===== config.mk =====
export PLATFORM = ihp-sg13g2
export DESIGN_NAME = instr_word_encoder_flat
export DESIGN_NICKNAME = d
export VERILOG_FILES = /design/src/rtl/instr_word_encoder_if.sv /design/src/rtl/instr_word_encoder.sv /design/src/flat_wrapper.sv
export SDC_FILE = /design/constraint.sdc
export NUM_CORES = 1
export LEC_CHECK = 0
export ABC_AREA = 0
export BUFFER_PORTS_ARGS = -buffer_cell sg13g2_buf_2
export CORE_ASPECT_RATIO = 1.5
export CORE_UTILIZATION = 54
export CTS_BUF_LIST = sg13g2_buf_8
export CTS_CLUSTER_DIAMETER = 100
export DETAILED_ROUTE_END_ITERATION = 12
export HOLD_SLACK_MARGIN = 0.05
export PLACE_DENSITY = 0.84
export SKIP_CTS_REPAIR_TIMING = 1
export SYNTH_ARGS = -nofsm -noshare
export SYNTH_HDL_FRONTEND = slang
export SYNTH_SLANG_ARGS = --single-unit

===== constraint.sdc =====
create_clock -name clk -period 1.5 [get_ports clk]
set_input_delay 0.225 -clock clk [delete_from_list [all_inputs] [get_ports clk]]
set_output_delay 0.225 -clock clk [all_outputs]
set_load 0.05 [all_outputs]

===== src/rtl/instr_word_encoder_if.sv =====
// Field-bundle handshake between the program source and instr_word_encoder.
// The master drives one decoded instruction per accepted cycle; the slave
// (the encoder) answers with in_ready.
interface instr_word_encoder_if;
  logic        in_valid;
  logic        in_ready;
  logic        in_nop;
  logic [3:0]  in_cond;
  logic [2:0]  in_class;
  logic [3:0]  in_opcode;
  logic        in_s;
  logic        in_byte;
  logic        in_link;
  logic [3:0]  in_rn;
  logic [3:0]  in_rd;
  logic [11:0] in_operand;
  logic [23:0] in_offset;

  modport master (
    output in_valid, in_nop, in_cond, in_class, in_opcode, in_s, in_byte,
           in_link, in_rn, in_rd, in_operand, in_offset,
    input  in_ready
  );

  modport slave (
    input  in_valid, in_nop, in_cond, in_class, in_opcode, in_s, in_byte,
           in_link, in_rn, in_rd, in_operand, in_offset,
    output in_ready
  );
endinterface


===== src/rtl/instr_word_encoder.sv =====
// instr_word_encoder: packs instruction field bundles into 32-bit ARM-format
// words and writes each word big-endian, one byte per cycle, to a byte-wide
// instruction RAM write port. Acts as program loader ahead of the IF stage.
// Optional feature macro: INSTR_ENC_CHECKSUM_EN adds a running XOR of every
// completed word on the checksum output.
module instr_word_encoder #(
  parameter int ADDR_W      = 8,
  parameter int BASE_ADDR   = 0,
  parameter int DEPTH_WORDS = 64
) (
  input  logic                clk,
  input  logic                reset_n,
  input  logic                load_start,
  instr_word_encoder_if.slave bus,
  output logic [ADDR_W-1:0]   mem_addr,
  output logic [7:0]          mem_data,
  output logic                mem_we,
  output logic [ADDR_W-2:0]   word_count,
  output logic                full,
  output logic                err
`ifdef INSTR_ENC_CHECKSUM_EN
  ,
  output logic [31:0]         checksum
`endif
);

  localparam logic [ADDR_W-1:0] BASE_A   = ADDR_W'(BASE_ADDR);
  localparam logic [ADDR_W-2:0] DEPTH_C  = (ADDR_W-1)'(DEPTH_WORDS);
  localparam logic [ADDR_W-1:0] ADDR_ONE = {{(ADDR_W-1){1'b0}}, 1'b1};
  localparam logic [ADDR_W-2:0] CNT_ONE  = {{(ADDR_W-2){1'b0}}, 1'b1};
  localparam logic [ADDR_W-2:0] CNT_ZERO = {(ADDR_W-1){1'b0}};

  typedef enum logic [2:0] {
    S_IDLE = 3'd0,
    S_B0   = 3'd1,
    S_B1   = 3'd2,
    S_B2   = 3'd3,
    S_B3   = 3'd4,
    S_FULL = 3'd5
  } state_t;

  // Pack one field bundle into its 32-bit instruction word.
  function automatic logic [31:0] encode_word(
    input logic        nop,
    input logic [3:0]  cond,
    input logic [2:0]  cls,
    input logic [3:0]  opcode,
    input logic        s,
    input logic        byte_b,
    input logic        link,
    input logic [3:0]  rn,
    input logic [3:0]  rd,
    input logic [11:0] operand,
    input logic [23:0] offset
  );
    logic [31:0] w;
    if (nop) begin
      w = 32'h0000_0000;
    end else begin
      case (cls)
        // Load/store: pre-indexed, up, no write-back
        3'b010, 3'b011: w = {cond, cls, 1'b1, 1'b1, byte_b, 1'b0, s, rn, rd, operand};
        3'b101:         w = {cond, cls, link, offset};
        // Data processing and block transfer share one layout
        default:        w = {cond, cls, opcode, s, rn, rd, operand};
      endcase
    end
    return w;
  endfunction

  state_t            state_q, state_d;
  logic [31:0]       word_q, word_d;
  logic [ADDR_W-1:0] addr_q, addr_d;
  logic [7:0]        data_q, data_d;
  logic              we_q, we_d;
  logic [ADDR_W-2:0] count_q, count_d;
  logic              full_q, full_d;
  logic              err_q, err_d;

  logic              ready_s;
  logic              accept_s;
  logic              illegal_s;
  logic              writing_s;
  logic [ADDR_W-2:0] count_inc_s;
  logic [31:0]       encoded_s;

  assign ready_s     = (state_q == S_IDLE) & ~full_q & ~load_start;
  assign accept_s    = bus.in_valid & ready_s;
  assign illegal_s   = ~bus.in_nop & (bus.in_class[2:1] == 2'b11);
  assign writing_s   = (state_q == S_B0) | (state_q == S_B1) |
                       (state_q == S_B2) | (state_q == S_B3);
  assign count_inc_s = count_q + CNT_ONE;
  assign encoded_s   = encode_word(bus.in_nop, bus.in_cond, bus.in_class, bus.in_opcode,
                                   bus.in_s, bus.in_byte, bus.in_link, bus.in_rn,
                                   bus.in_rd, bus.in_operand, bus.in_offset);

  // State register for the byte-sequencing FSM.
  always_ff @(posedge clk or negedge reset_n) begin
    if (!reset_n) begin
      state_q <= S_IDLE;
    end else begin
      state_q <= state_d;
    end
  end

  // Next state: load_start rewinds from anywhere, otherwise walk B0..B3.
  always_comb begin
    state_d = state_q;
    if (load_start) begin
      state_d = S_IDLE;
    end else begin
      case (state_q)
        S_IDLE: begin
          if (accept_s & ~illegal_s) state_d = S_B0;
          else                       state_d = S_IDLE;
        end
        S_B0:   state_d = S_B1;
        S_B1:   state_d = S_B2;
        S_B2:   state_d = S_B3;
        S_B3: begin
          if (count_inc_s == DEPTH_C) state_d = S_FULL;
          else                        state_d = S_IDLE;
        end
        S_FULL: state_d = S_FULL;
        default: state_d = S_IDLE;
      endcase
    end
  end

  // Output/datapath next values; the write strobe and byte follow state_d
  // so they appear registered on the cycle the FSM is in that byte state.
  always_comb begin
    word_d  = word_q;
    addr_d  = addr_q;
    count_d = count_q;
    full_d  = full_q;
    err_d   = 1'b0;
    if (load_start) begin
      addr_d  = BASE_A;
      count_d = CNT_ZERO;
      full_d  = 1'b0;
    end else begin
      if (accept_s & ~illegal_s) word_d = encoded_s;
      else                       word_d = word_q;
      if (writing_s) addr_d = addr_q + ADDR_ONE;
      else           addr_d = addr_q;
      if (state_q == S_B3) begin
        count_d = count_inc_s;
        full_d  = (count_inc_s == DEPTH_C);
      end else begin
        count_d = count_q;
        full_d  = full_q;
      end
      err_d = accept_s & illegal_s;
    end
    case (state_d)
      S_B0:    begin we_d = 1'b1; data_d = word_d[31:24]; end
      S_B1:    begin we_d = 1'b1; data_d = word_d[23:16]; end
      S_B2:    begin we_d = 1'b1; data_d = word_d[15:8];  end
      S_B3:    begin we_d = 1'b1; data_d = word_d[7:0];   end
      default: begin we_d = 1'b0; data_d = 8'h00;         end
    endcase
  end

  // Registered datapath and outputs.
  always_ff @(posedge clk or negedge reset_n) begin
    if (!reset_n) begin
      word_q  <= 32'h0000_0000;
      addr_q  <= BASE_A;
      data_q  <= 8'h00;
      we_q    <= 1'b0;
      count_q <= CNT_ZERO;
      full_q  <= 1'b0;
      err_q   <= 1'b0;
    end else begin
      word_q  <= word_d;
      addr_q  <= addr_d;
      data_q  <= data_d;
      we_q    <= we_d;
      count_q <= count_d;
      full_q  <= full_d;
      err_q   <= err_d;
    end
  end

`ifdef INSTR_ENC_CHECKSUM_EN
  logic [31:0] cks_q, cks_d;

  // Fold each word in on its final byte; abandoned words never reach B3 commit.
  always_comb begin
    if (load_start)            cks_d = 32'h0000_0000;
    else if (state_q == S_B3)  cks_d = cks_q ^ word_q;
    else                       cks_d = cks_q;
  end

  // Checksum register.
  always_ff @(posedge clk or negedge reset_n) begin
    if (!reset_n) begin
      cks_q <= 32'h0000_0000;
    end else begin
      cks_q <= cks_d;
    end
  end

  assign checksum = cks_q;
`endif

  assign bus.in_ready = ready_s;
  assign mem_addr     = addr_q;
  assign mem_data     = data_q;
  assign mem_we       = we_q;
  assign word_count   = count_q;
  assign full         = full_q;
  assign err          = err_q;

endmodule

===== src/flat_wrapper.sv =====
// flat-port wrapper written by rule: the top's interface ports become plain ports
module instr_word_encoder_flat 
#(
  parameter int ADDR_W      = 8,
  parameter int BASE_ADDR   = 0,
  parameter int DEPTH_WORDS = 64
)
  (clk, reset_n, load_start, mem_addr, mem_data, mem_we, word_count, full, err, bus_in_valid, bus_in_nop, bus_in_cond, bus_in_class, bus_in_opcode, bus_in_s, bus_in_byte, bus_in_link, bus_in_rn, bus_in_rd, bus_in_operand, bus_in_offset, bus_in_ready);
  instr_word_encoder_if bus_i ();
  input  logic clk;
  input  logic reset_n;
  input  logic load_start;
  output logic [ADDR_W-1:0] mem_addr;
  output logic [7:0] mem_data;
  output logic mem_we;
  output logic [ADDR_W-2:0] word_count;
  output logic full;
  output logic err;
  input wire logic [$bits(bus_i.in_valid)-1:0] bus_in_valid;
  input wire logic [$bits(bus_i.in_nop)-1:0] bus_in_nop;
  input wire logic [$bits(bus_i.in_cond)-1:0] bus_in_cond;
  input wire logic [$bits(bus_i.in_class)-1:0] bus_in_class;
  input wire logic [$bits(bus_i.in_opcode)-1:0] bus_in_opcode;
  input wire logic [$bits(bus_i.in_s)-1:0] bus_in_s;
  input wire logic [$bits(bus_i.in_byte)-1:0] bus_in_byte;
  input wire logic [$bits(bus_i.in_link)-1:0] bus_in_link;
  input wire logic [$bits(bus_i.in_rn)-1:0] bus_in_rn;
  input wire logic [$bits(bus_i.in_rd)-1:0] bus_in_rd;
  input wire logic [$bits(bus_i.in_operand)-1:0] bus_in_operand;
  input wire logic [$bits(bus_i.in_offset)-1:0] bus_in_offset;
  output wire logic [$bits(bus_i.in_ready)-1:0] bus_in_ready;
  assign bus_i.in_valid = bus_in_valid;
  assign bus_i.in_nop = bus_in_nop;
  assign bus_i.in_cond = bus_in_cond;
  assign bus_i.in_class = bus_in_class;
  assign bus_i.in_opcode = bus_in_opcode;
  assign bus_i.in_s = bus_in_s;
  assign bus_i.in_byte = bus_in_byte;
  assign bus_i.in_link = bus_in_link;
  assign bus_i.in_rn = bus_in_rn;
  assign bus_i.in_rd = bus_in_rd;
  assign bus_i.in_operand = bus_in_operand;
  assign bus_i.in_offset = bus_in_offset;
  assign bus_in_ready = bus_i.in_ready;
  instr_word_encoder #(.ADDR_W(ADDR_W), .BASE_ADDR(BASE_ADDR), .DEPTH_WORDS(DEPTH_WORDS)) u_core (.clk(clk), .reset_n(reset_n), .load_start(load_start), .bus(bus_i), .mem_addr(mem_addr), .mem_data(mem_data), .mem_we(mem_we), .word_count(word_count), .full(full), .err(err));
endmodule

===== ihp-sg13g2_excerpts/config.mk =====
# Some lines of ihp-sg13g2/config.mk
# The design's config.mk overrides what is set with ?=.
export DONT_USE_CELLS += \
sg13g2_lgcp_1 \
sg13g2_sighold \
sg13g2_slgcp_1 \
sg13g2_dfrbp_2
export CORE_MARGIN ?= 17.5
export PLACE_DENSITY ?= 0.65
export MIN_ROUTING_LAYER    ?= Metal2
export MAX_ROUTING_LAYER    ?= Metal5

===== ihp-sg13g2_excerpts/tech.lef =====
# Some lines of ihp-sg13g2/lef/sg13g2_tech.lef
LAYER Metal2
  TYPE ROUTING ;
  DIRECTION VERTICAL ;
  PITCH 0.48 ;
  WIDTH 0.20 ;
END Metal2
LAYER Metal3
  TYPE ROUTING ;
  DIRECTION HORIZONTAL ;
  PITCH 0.42 ;
  WIDTH 0.20 ;
END Metal3
LAYER Metal4
  TYPE ROUTING ;
  DIRECTION VERTICAL ;
  PITCH 0.48 ;
  WIDTH 0.20 ;
END Metal4
LAYER Metal5
  TYPE ROUTING ;
  DIRECTION HORIZONTAL ;
  PITCH 0.42 ;
  WIDTH 0.20 ;
END Metal5
# Some lines of ihp-sg13g2/lef/sg13g2_stdcell.lef
SITE CoreSite
  CLASS CORE ;
  SIZE 0.48 BY 3.78 ;
END CoreSite

===== ihp-sg13g2_excerpts/setRC.tcl =====
# Some lines of ihp-sg13g2/setRC.tcl
# Resistance in kohm and capacitance in pF, per um of wire. Final timing uses extracted values instead.
set_layer_rc -layer Metal2 -resistance 2.53519E-03 -capacitance 1.69121E-04
set_layer_rc -layer Metal3 -resistance 1.54329E-03 -capacitance 1.82832E-04
set_layer_rc -layer Metal4 -resistance 6.31424E-04 -capacitance 1.66454E-04
set_layer_rc -layer Metal5 -resistance 6.84051E-04 -capacitance 8.57431E-05
set_wire_rc -signal -resistance 2.07259E-03 -capacitance 1.73072E-04
set_wire_rc -clock -resistance 2.48603E-03 -capacitance 1.44812E-04

===== ihp-sg13g2_excerpts/cells.lib =====
/* Excerpt of the cell library that the flow read, with its values unchanged. Cells: for some kinds
   of gate, the type with the most instances after synthesis of the first run. Some cells of the
   worst setup path after layout of the first run are included. Some of that path's arcs have their
   delay table, with only the index points near the path's slews and loads. Where several tables fit
   an arc's edges, the slowest sets its delay; tables that set no delay on this path are left out.
   The other tables are samples, cut to their first index points. Other cells, attributes and tables
   are omitted. */
/* ihp-sg13g2/lib/sg13g2_stdcell_typ_1p20V_25C.lib */
library (sg13g2_stdcell_typ_1p20V_25C) {
  delay_model : table_lookup;
  capacitive_load_unit (1,pf);
  leakage_power_unit : "1pW";
  time_unit : "1ns";
  voltage_unit : "1V";
  nom_temperature : 25;
  nom_voltage : 1.2;
  operating_conditions (sg13g2_stdcell_typ_1p20V_25C) {
    process : 1;
    temperature : 25;
    voltage : 1.2;
  }
  power_lut_template (POWER_7x7ds1) {
    variable_1 : input_transition_time;
    variable_2 : total_output_net_capacitance;
  }
  lu_table_template (TIMING_DELAY_7x7ds1) {
    variable_1 : input_net_transition;
    variable_2 : total_output_net_capacitance;
  }
  power_lut_template (passive_POWER_7x1ds1) {
    variable_1 : input_transition_time;
  }
  cell (sg13g2_a22oi_1) {
    area : 10.8486;
    cell_leakage_power : 138.865;
    pin (Y) {
      direction : "output";
      function : "!((A1*A2)+(B1*B2))";
    }
    pin (A1) {
      direction : "input";
      capacitance : 0.00310361;
      rise_capacitance : 0.00308057;
      fall_capacitance : 0.00312665;
    }
    pin (A2) {
      direction : "input";
      capacitance : 0.00309569;
      rise_capacitance : 0.00314706;
      fall_capacitance : 0.00304433;
    }
    pin (B1) {
      direction : "input";
      capacitance : 0.00303787;
      rise_capacitance : 0.00317505;
      fall_capacitance : 0.0029007;
    }
    pin (B2) {
      direction : "input";
      capacitance : 0.00301539;
      rise_capacitance : 0.00307879;
      fall_capacitance : 0.002952;
    }
  }
  cell (sg13g2_buf_1) {
    area : 7.2576;
    pin (X) {
      direction : "output";
      function : "A";
      timing () {
        related_pin : "A";
        timing_sense : positive_unate;
        timing_type : combinational;
        cell_rise (TIMING_DELAY_7x7ds1) {
          index_1 ("0.0186, 0.0966");
          index_2 ("0.0234, 0.039, 0.0648");
          values ( \
            "0.115315, 0.158891, 0.230819", \
            "0.149228, 0.192875, 0.26469" \
          );
        }
      }
    }
    pin (A) {
      direction : "input";
      capacitance : 0.00226339;
      rise_capacitance : 0.00229273;
      fall_capacitance : 0.00223405;
    }
  }
  cell (sg13g2_dfrbpq_1) {
    area : 48.9888;
    cell_leakage_power : 510.516;
    pin (Q) {
      direction : "output";
      function : "IQ";
      timing () {
        related_pin : "CLK";
        timing_sense : non_unate;
        timing_type : rising_edge;
        cell_rise (TIMING_DELAY_7x7ds1) {
          index_1 ("0.0186, 0.0966, 0.174");
          index_2 ("0.001, 0.0234");
          values ( \
            "0.156312, 0.221556", \
            "0.193883, 0.259702", \
            "0.219552, 0.28525" \
          );
        }
      }
    }
    pin (CLK) {
      direction : "input";
      capacitance : 0.00276968;
      rise_capacitance : 0.00296935;
      fall_capacitance : 0.00253673;
      internal_power () {
        rise_power (passive_POWER_7x1ds1) {
          index_1 ("0.0186, 0.0966, 0.174");
          values ( \
            "0.0110468, 0.0106605, 0.0106869" \
          );
        }
      }
    }
    pin (D) {
      direction : "input";
      capacitance : 0.00141962;
      rise_capacitance : 0.00140953;
      fall_capacitance : 0.00142972;
    }
    pin (RESET_B) {
      direction : "input";
      capacitance : 0.00508666;
      rise_capacitance : 0.00509659;
      fall_capacitance : 0.00507838;
    }
    ff (IQ,IQN) {
      clear : "RESET_B'";
      clocked_on : "CLK";
      next_state : "D";
    }
  }
  cell (sg13g2_inv_1) {
    area : 5.4432;
    cell_leakage_power : 63.0032;
    pin (Y) {
      direction : "output";
      function : "!(A)";
    }
    pin (A) {
      direction : "input";
      capacitance : 0.00286745;
      rise_capacitance : 0.0029192;
      fall_capacitance : 0.00281571;
    }
  }
  cell (sg13g2_mux2_1) {
    area : 18.144;
    cell_leakage_power : 246.339;
    pin (X) {
      direction : "output";
      function : "(!S*A0)+(S*A1)";
      internal_power () {
        related_pin : "S";
        rise_power (POWER_7x7ds1) {
          index_1 ("0.0186, 0.0966, 0.174");
          index_2 ("0.001, 0.0234, 0.039");
          values ( \
            "0.00907677, 0.00945737, 0.00948487", \
            "0.00898543, 0.00934673, 0.00940513", \
            "0.00895423, 0.00924473, 0.00930633" \
          );
        }
      }
    }
    pin (A0) {
      direction : "input";
      capacitance : 0.00278055;
      rise_capacitance : 0.00282301;
      fall_capacitance : 0.00273808;
    }
    pin (A1) {
      direction : "input";
      capacitance : 0.00288461;
      rise_capacitance : 0.0029269;
      fall_capacitance : 0.00284232;
    }
    pin (S) {
      direction : "input";
      capacitance : 0.00505031;
      rise_capacitance : 0.00509659;
      fall_capacitance : 0.00500403;
    }
  }
  cell (sg13g2_nor2_1) {
    area : 7.2576;
    cell_leakage_power : 82.9235;
    pin (Y) {
      direction : "output";
      function : "!(A+B)";
    }
    pin (A) {
      direction : "input";
      capacitance : 0.00304068;
      rise_capacitance : 0.00301218;
      fall_capacitance : 0.00306918;
    }
    pin (B) {
      direction : "input";
      capacitance : 0.00291906;
      rise_capacitance : 0.00299277;
      fall_capacitance : 0.00284534;
    }
  }
  cell (sg13g2_nor4_1) {
    area : 10.8864;
    pin (Y) {
      direction : "output";
      function : "!(A+B+C+D)";
      timing () {
        related_pin : "D";
        timing_sense : negative_unate;
        timing_type : combinational;
        cell_rise (TIMING_DELAY_7x7ds1) {
          index_1 ("0.0186, 0.0966");
          index_2 ("0.001, 0.0234");
          values ( \
            "0.0712824, 0.340684", \
            "0.0957404, 0.36616" \
          );
        }
      }
    }
    pin (A) {
      direction : "input";
      capacitance : 0.00298675;
      rise_capacitance : 0.0029524;
      fall_capacitance : 0.00302109;
    }
    pin (B) {
      direction : "input";
      capacitance : 0.003003;
      rise_capacitance : 0.00299387;
      fall_capacitance : 0.00301212;
    }
    pin (C) {
      direction : "input";
      capacitance : 0.00297233;
      rise_capacitance : 0.00298617;
      fall_capacitance : 0.00295848;
    }
    pin (D) {
      direction : "input";
      capacitance : 0.00283259;
      rise_capacitance : 0.00292446;
      fall_capacitance : 0.00274073;
    }
  }
  cell (sg13g2_or3_1) {
    area : 12.7008;
    pin (X) {
      direction : "output";
      function : "(A+B+C)";
      timing () {
        related_pin : "C";
        timing_sense : positive_unate;
        timing_type : combinational;
        cell_rise (TIMING_DELAY_7x7ds1) {
          index_1 ("0.174, 0.3294");
          index_2 ("0.001, 0.0234, 0.039");
          values ( \
            "0.11542, 0.183625, 0.2273", \
            "0.147481, 0.219189, 0.262248" \
          );
        }
      }
    }
    pin (A) {
      direction : "input";
      capacitance : 0.00259423;
      rise_capacitance : 0.00260481;
      fall_capacitance : 0.00258366;
    }
    pin (B) {
      direction : "input";
      capacitance : 0.00252763;
      rise_capacitance : 0.00256438;
      fall_capacitance : 0.00249088;
    }
    pin (C) {
      direction : "input";
      capacitance : 0.00240308;
      rise_capacitance : 0.00249939;
      fall_capacitance : 0.00230678;
    }
  }
  cell (sg13g2_xor2_1) {
    area : 14.5152;
    pin (X) {
      direction : "output";
      function : "(A^B)";
      timing () {
        related_pin : "B";
        timing_sense : positive_unate;
        timing_type : combinational;
        when : "!A";
        cell_rise (TIMING_DELAY_7x7ds1) {
          index_1 ("0.0186, 0.0966, 0.174");
          index_2 ("0.001, 0.0234, 0.039");
          values ( \
            "0.0748588, 0.203347, 0.292217", \
            "0.106176, 0.236836, 0.326459", \
            "0.127468, 0.258204, 0.347816" \
          );
        }
      }
    }
    pin (A) {
      direction : "input";
      capacitance : 0.00574527;
      rise_capacitance : 0.00581365;
      fall_capacitance : 0.00567688;
    }
    pin (B) {
      direction : "input";
      capacitance : 0.00513561;
      rise_capacitance : 0.00521677;
      fall_capacitance : 0.00505445;
    }
  }
}

* The excerpt's cells in the synthesized netlist of the first run *
instances and area
  cell type                      number  area of all instances (um^2)
  dfrbpq_1                       53      2596.4
  inv_1                          31      168.7
  mux2_1                         30      544.3
  a22oi_1                        26      282.1
  nor2_1                         20      145.2
  xor2_1                         11      159.7
  or3_1                          5       63.5
  nor4_1                         5       54.4
  buf_1                          5       36.3
  types not in the excerpt (21)  115     1175.7
  total                          301     5226.3

* Worst setup path after layout of the first run, arc by arc *
With extracted wires. A load is pins plus wire; the timer also models wire resistance, so a delay can differ from the table's value at that load.

start of the path
  kind = register to register
  launch clock arrival = 0.1742 ns

arc by arc
  cell type  timing arc  edge in and out  wire delay to the input (ns)  input transition (ns)  fanout  load (pF)  arc delay (ns)
  dfrbpq_1   CLK->Q      rise->rise       0.0000                        0.0316                 4       0.0208     0.2202
  buf_1      A->X        rise->rise       0.0003                        0.0919                 8       0.0376     0.1867
  xor2_1     B->X        rise->rise       0.0004                        0.1588                 1       0.0046     0.1442
  nand2_1    B->Y        rise->fall       0.0000                        0.0741                 2       0.0094     0.0910
  inv_1      A->Y        fall->rise       0.0001                        0.0745                 8       0.0369     0.1534
  a22oi_1    A2->Y       rise->fall       0.0004                        0.1566                 1       0.0057     0.1177
  nor4_1     D->Y        fall->rise       0.0001                        0.0722                 1       0.0100     0.1961
  or3_1      C->X        rise->rise       0.0002                        0.2208                 1       0.0019     0.1277

at the end point
  arrival time = 1.4129 ns
  required time = 1.5594 ns
  setup slack = 0.1465 ns

==> results of run 1 <==
synth_stat cells:
cell,count,area [sq um]
dfrbpq_1,53,2600
nand2b_1,7,63.5
o21ai_1,14,127
buf_2,7,63.5
xnor2_1,5,72.6
buf_4,4,58.1
nor4_2,1,21.8
buf_8,1,23.6
nand4_1,5,54.4
nand3_1,9,81.6
nor3_2,1,16.3
inv_1,31,169
a22oi_1,26,282
nor3_1,7,63.5
or3_1,5,63.5
nand2_1,12,87.1
or2_1,3,27.2
and4_1,3,43.5
and2_1,9,81.6
buf_1,5,36.3
or4_1,1,14.5
nand3b_1,8,102
mux2_1,30,544
and3_1,1,12.7
nor2_1,20,145
a21o_1,2,25.4
nor2b_1,11,99.8
xor2_1,11,160
a21oi_1,4,36.3
nor4_1,5,54.4
layer usage:
| metal | global-route usage | vias to the layer above |
|---|---|---|
| Metal5 | 0 | - |
| Metal4 | 0.00862 | 0 |
| Metal3 | 0.106 | 80 |
| Metal2 | 0.259 | 1106 |
| Metal1 | - | 1324 |
power by group through the flow:
stage	clock network [uW]	logic [uW]	registers, uW
after floorplan	0	275	2240
after global placement	0	481	2200
after detailed placement	0	497	2210
after CTS	782	498	2190
after global routing	833	549	2200
final	767	498	2190
area by class of cell:
type | count | share of cell area
clock buffers | 9 | 0.0332
clock inverters | 3 | 0.00255
inverters | 31 | 0.0264
multi-input cells | 200 | 0.357
flip-flops and latches | 53 | 0.406
repair buffers | 127 | 0.175
critical path, stage by stage, from the launching register on:
cell and delay [ps]:
dfrbpq_1 220, buf_1 190, xor2_1 140, nand2_1 90, inv_1 150, a22oi_1 120, nor4_1 200, or3_1 130
per-stage QoR:
step           hold WS (ps)  power (uW)  cells
2_1_floorplan           291        2510    301
3_3_place_gp            307        2680    411
3_5_place_dp            314        2700    411
4_1_cts                 257        3470    423
5_1_grt                 267        3580    423
6_report                268        3450    423
cell families after synthesis:
logic type / share of synthesized area
xor+xnor: 0.0444
simple gates: 0.198
buf+inv: 0.0670
flops: 0.497
compound gates: 0.0901
mux: 0.104
sequential cells by signal, summed over array words and instances (netlist names):
name / flops
u_core.word_q: 24
u_core.mem_data: 8
u_core.state_q: 3
u_core.full: 1
u_core.mem_we: 1
u_core.err: 1
u_core.mem_addr: 8
u_core.word_count: 7
worst paths after layout:
kind / startpoint / end / slack [ps]
hold reg to reg: u_core.word_q[23] / u_core.word_q[23] / 320
setup reg to reg: u_core.state_q[1] / u_core.mem_data[7] / 150
min in group asynchronous: reset_n / u_core.mem_data[1] / 300
setup / recovery: u_core.state_q[1] / u_core.mem_data[7] / 150
max in group asynchronous: reset_n / u_core.word_q[1] / 730
hold / removal: bus_in_cond[2] / u_core.mem_data[6] / 270
==> flow_metrics.tcl, run 1 <==
set metrics [dict create \
    drive_gt1_frac 0.248 \
    grt.overflow.total 0 \
    intPower_uw 2810 \
    insertedDiodeCount 0 \
    drv_cap 0 \
    syn-num-nets 364 \
    drv_fanout 0 \
    metal3_length_microns 3720 \
    top_layer_used "Metal4" \
    power_frac_comb 0.144 \
    pre_cts_ws_ps 64.7 \
    end_kind "flop" \
    via_per_inst 5.93 \
    fmax_mhz 739 \
    placed_area_sq_um 6160 \
    skew_ps 4.11 \
    swShare 0.185 \
    layout.nets 485 \
    cts-root-buf "buf_8" \
    io_pins 90 \
    fin_area_sq_um 6390 \
    rsz0062_at_grt "false" \
    ys_ff_latch 53 \
    vias 2510 \
    status "complete, no violations" \
    layout_min_cycle_time_ps 1350 \
    startpoint_type "flop" \
    cts-htree-levels 3 \
    ys_types 30 \
    fin_util 0.685 \
    ir_drop_mv 5.18 \
    final-seq-area_sq_um 2600 \
    gp_congestion 0.504 \
    syn_area_sq_um 5230 \
    fin_ws_ps 146 \
    yosysWarnings 1 \
    start_util 0.560 \
    grt_pass1_wl_microns 17300 \
    power_switching_uw 639 \
    fillers 462 \
    hp-class "primary input to flop" \
    max_slew_margin 0.898 \
    power_frac_seq 0.633 \
    routed_wl_microns 10900 \
    insertion_delay_ps 170 \
    rows 31 \
    worst_pin_slew_ps 257 \
    worst-r2r-cell-count 7 \
    clockBufferDepth 2 \
    powerDensity_nw_per_um2 540 \
    leakagePower_uw 0.222 \
    die-width_microns 115 \
    grt_pass1_vias 2589 \
    numClockSinks 53 \
    setup_viol 0 \
    dp_hpwl_microns 9150 \
    firstDrtPassIters 4 \
    track_usage 0.0872 \
    worst_ep_required_time_ps 1560 \
    cts_buffers 9 \
    p_clk_frac 0.222 \
    hold_depth 3 \
    antenna_found_initial 0 \
    yosysSeqAreaShare 0.497 \
    wl_metal4_microns 689 \
    tap_cells 0 \
    hold_viol 0 \
    io_buffers 89 \
    area_growth_pct 22.3 \
    die_y_microns 156 \
    wire_per_inst_microns 25.7 \
    drc 0 \
    ant_nets 0 \
    cts_tree "done" \
    coreArea_sq_um 9340 \
    critPathKind "flop to flop" \
    slew_violations 0 \
    mostFrequentLayoutCell "buf_2" \
    metal2_length_microns 6470 \
    path_clk_slew_ps 30 \
    critical_path_arrival_ps 1410 \
    grt_max_degree 9 \
    drtIter0Drc 166 \
    crit_fanout 8 \
    tns_ps 0 \
    synthCells 301 \
    layout_common_cells "buf_2 (91), dfrbpq_1 (53), inv_1 (34), buf_1 (33), mux2_1 (30)" \
    multi_input_area_sq_um 2280 \
    post-route-period-util 0.902 \
    dieArea_sq_um 17900 \
    syn_avg_cell_area_sq_um 17.4 \
]
Power figures use the tool's default switching activity.
==> run 2, diff against run 1 <==
Settings changed: MAX_ROUTING_LAYER set to Metal4.
==> flow_metrics.tcl, run 2 (synthesized netlist as in run 1, its figures left out) <==
set metrics [dict create \
    status "complete, no violations" \
    leakagePower_uw 0.222 \
    hold_start "bus_in_cond[2]" \
    max_stage_delay_ps 250 \
    crit_fanout 8 \
    insertion_delay_ps 180 \
    hold_viol 0 \
    cts_tree "done" \
    io_buffers 89 \
    cp_top_family "simple AND/OR/NAND/NOR gates" \
    post-route-period-util 0.891 \
    critical_path_arrival_ps 1370 \
    numClockSinks 53 \
    setup.worst_path.start "u_core.state_q[2]" \
    layout.nets 485 \
    rsz0062_at_grt "false" \
    dieArea_sq_um 17900 \
    clockBufferDepth 2 \
    drv_cap 0 \
    via_per_inst 6.02 \
    dp_hpwl_microns 9150 \
    cts_buffers 9 \
    powerDensity_nw_per_um2 541 \
    largest_reg_flops 24 \
    cts-root-buf "buf_8" \
    coreArea_sq_um 9340 \
    crit_slowest_cell "nor3_2" \
    gp_congestion 0.624 \
    final-seq-area_sq_um 2600 \
    drc 0 \
    area_growth_pct 22.3 \
    antenna_found_initial 0 \
    path_cells "buf_1 > nand2b_1 > nor3_2 > nor3_1 > buf_1 > nand3_1 > nand4_1" \
    final_cells 423 \
    multi_input_area_sq_um 2280 \
    worst_pin_slew_ps 250 \
    critPathBufInv 2 \
    r2r_start "u_core.state_q[2]" \
    routed_wl_microns 10800 \
    io_pins 90 \
    layout_min_cycle_time_ps 1340 \
    hp-class "primary input to flop" \
    fillers 462 \
    layout_common_cells "buf_2 (91), dfrbpq_1 (53), inv_1 (34), buf_1 (33), mux2_1 (30)" \
    track_usage 0.122 \
    drtIter0Drc 160 \
    firstDrtPassIters 4 \
    mostFrequentLayoutCell "buf_2" \
    rows 31 \
    place_inst 411 \
    max_slew_margin 0.900 \
    worst_ep_required_time_ps 1530 \
    grt_pass1_wl_microns 17300 \
    fmax_mhz 748 \
    critPathKind "flop to flop" \
    slew_violations 0 \
    tns_ps 0 \
    ant_nets 0 \
    die_y_microns 156 \
    path_clk_slew_ps 30 \
    insertedDiodeCount 0 \
    cts-htree-levels 3 \
    regMostFlops "u_core.word_q" \
    start_util 0.560 \
    setup_viol 0 \
    wire_per_inst_microns 25.6 \
    die-width_microns 115 \
    skew_ps 5.47 \
    tap_cells 0 \
    drive_gt1_frac 0.248 \
    grt_max_degree 9 \
    ir_drop_mv 5.18 \
    vias 2545 \
    timing.critical_path.mode_cell "buf_1" \
    grt.overflow.total 0 \
    startpoint_type "flop" \
    drv_fanout 0 \
    grt_pass1_vias 2610 \
    end_kind "flop" \
]
[run 2: path summary, 6_finish.rpt]
path,to,slack [ps],cells past startpoint
worst max register to register,u_core.mem_data[0],160,7
worst min register to register,u_core.word_q[23],320,1
worst max-delay path,u_core.mem_data[0],160,7
max in group asynchronous,u_core.word_q[1],740,3
worst min-delay path,u_core.mem_data[6],260,3
min in group asynchronous,u_core.mem_data[1],300,1
[run 2: power by group]
group | switching (uW) | internal, uW
clock | 325 | 447
sequential | 51.8 | 2130
combinational | 268 | 230
total | 644 | 2810
[run 2: worst min-delay path: cells and delay by family]
kind	cells	cell delay (ps)
AO/OA/AOI/OAI	2	100
buffers and inverters	1	60
[run 2: cell type report]
type | instances | share of cell area
Clock inverter | 3 | 0.00255
Timing Repair Buffer | 127 | 0.175
Sequential cell | 53 | 0.406
Multi-Input combinational cell | 200 | 0.357
Clock buffer | 9 | 0.0332
Inverter | 31 | 0.0264
[run 2: routing by layer]
layer   vias up  wire, microns  global-route usage
Metal4        0            879             0.00862
Metal5        -              0                   -
Metal3      103           3690               0.105
Metal1     1326              -                   -
Metal2     1116           6270               0.258
[run 2: per-stage QoR]
stage               hold WS, ps  setup slack, ps   util  total power [uW]  area (sq um)
floorplan                   291              266      -              2510          5230
global placement            307             55.0  0.660              2680          6160
detailed placement          314             64.7  0.660              2700          6160
CTS                         257              179  0.685              3470          6390
global route                267             29.5  0.685              3580          6390
finish                      265              163  0.685              3460          6390
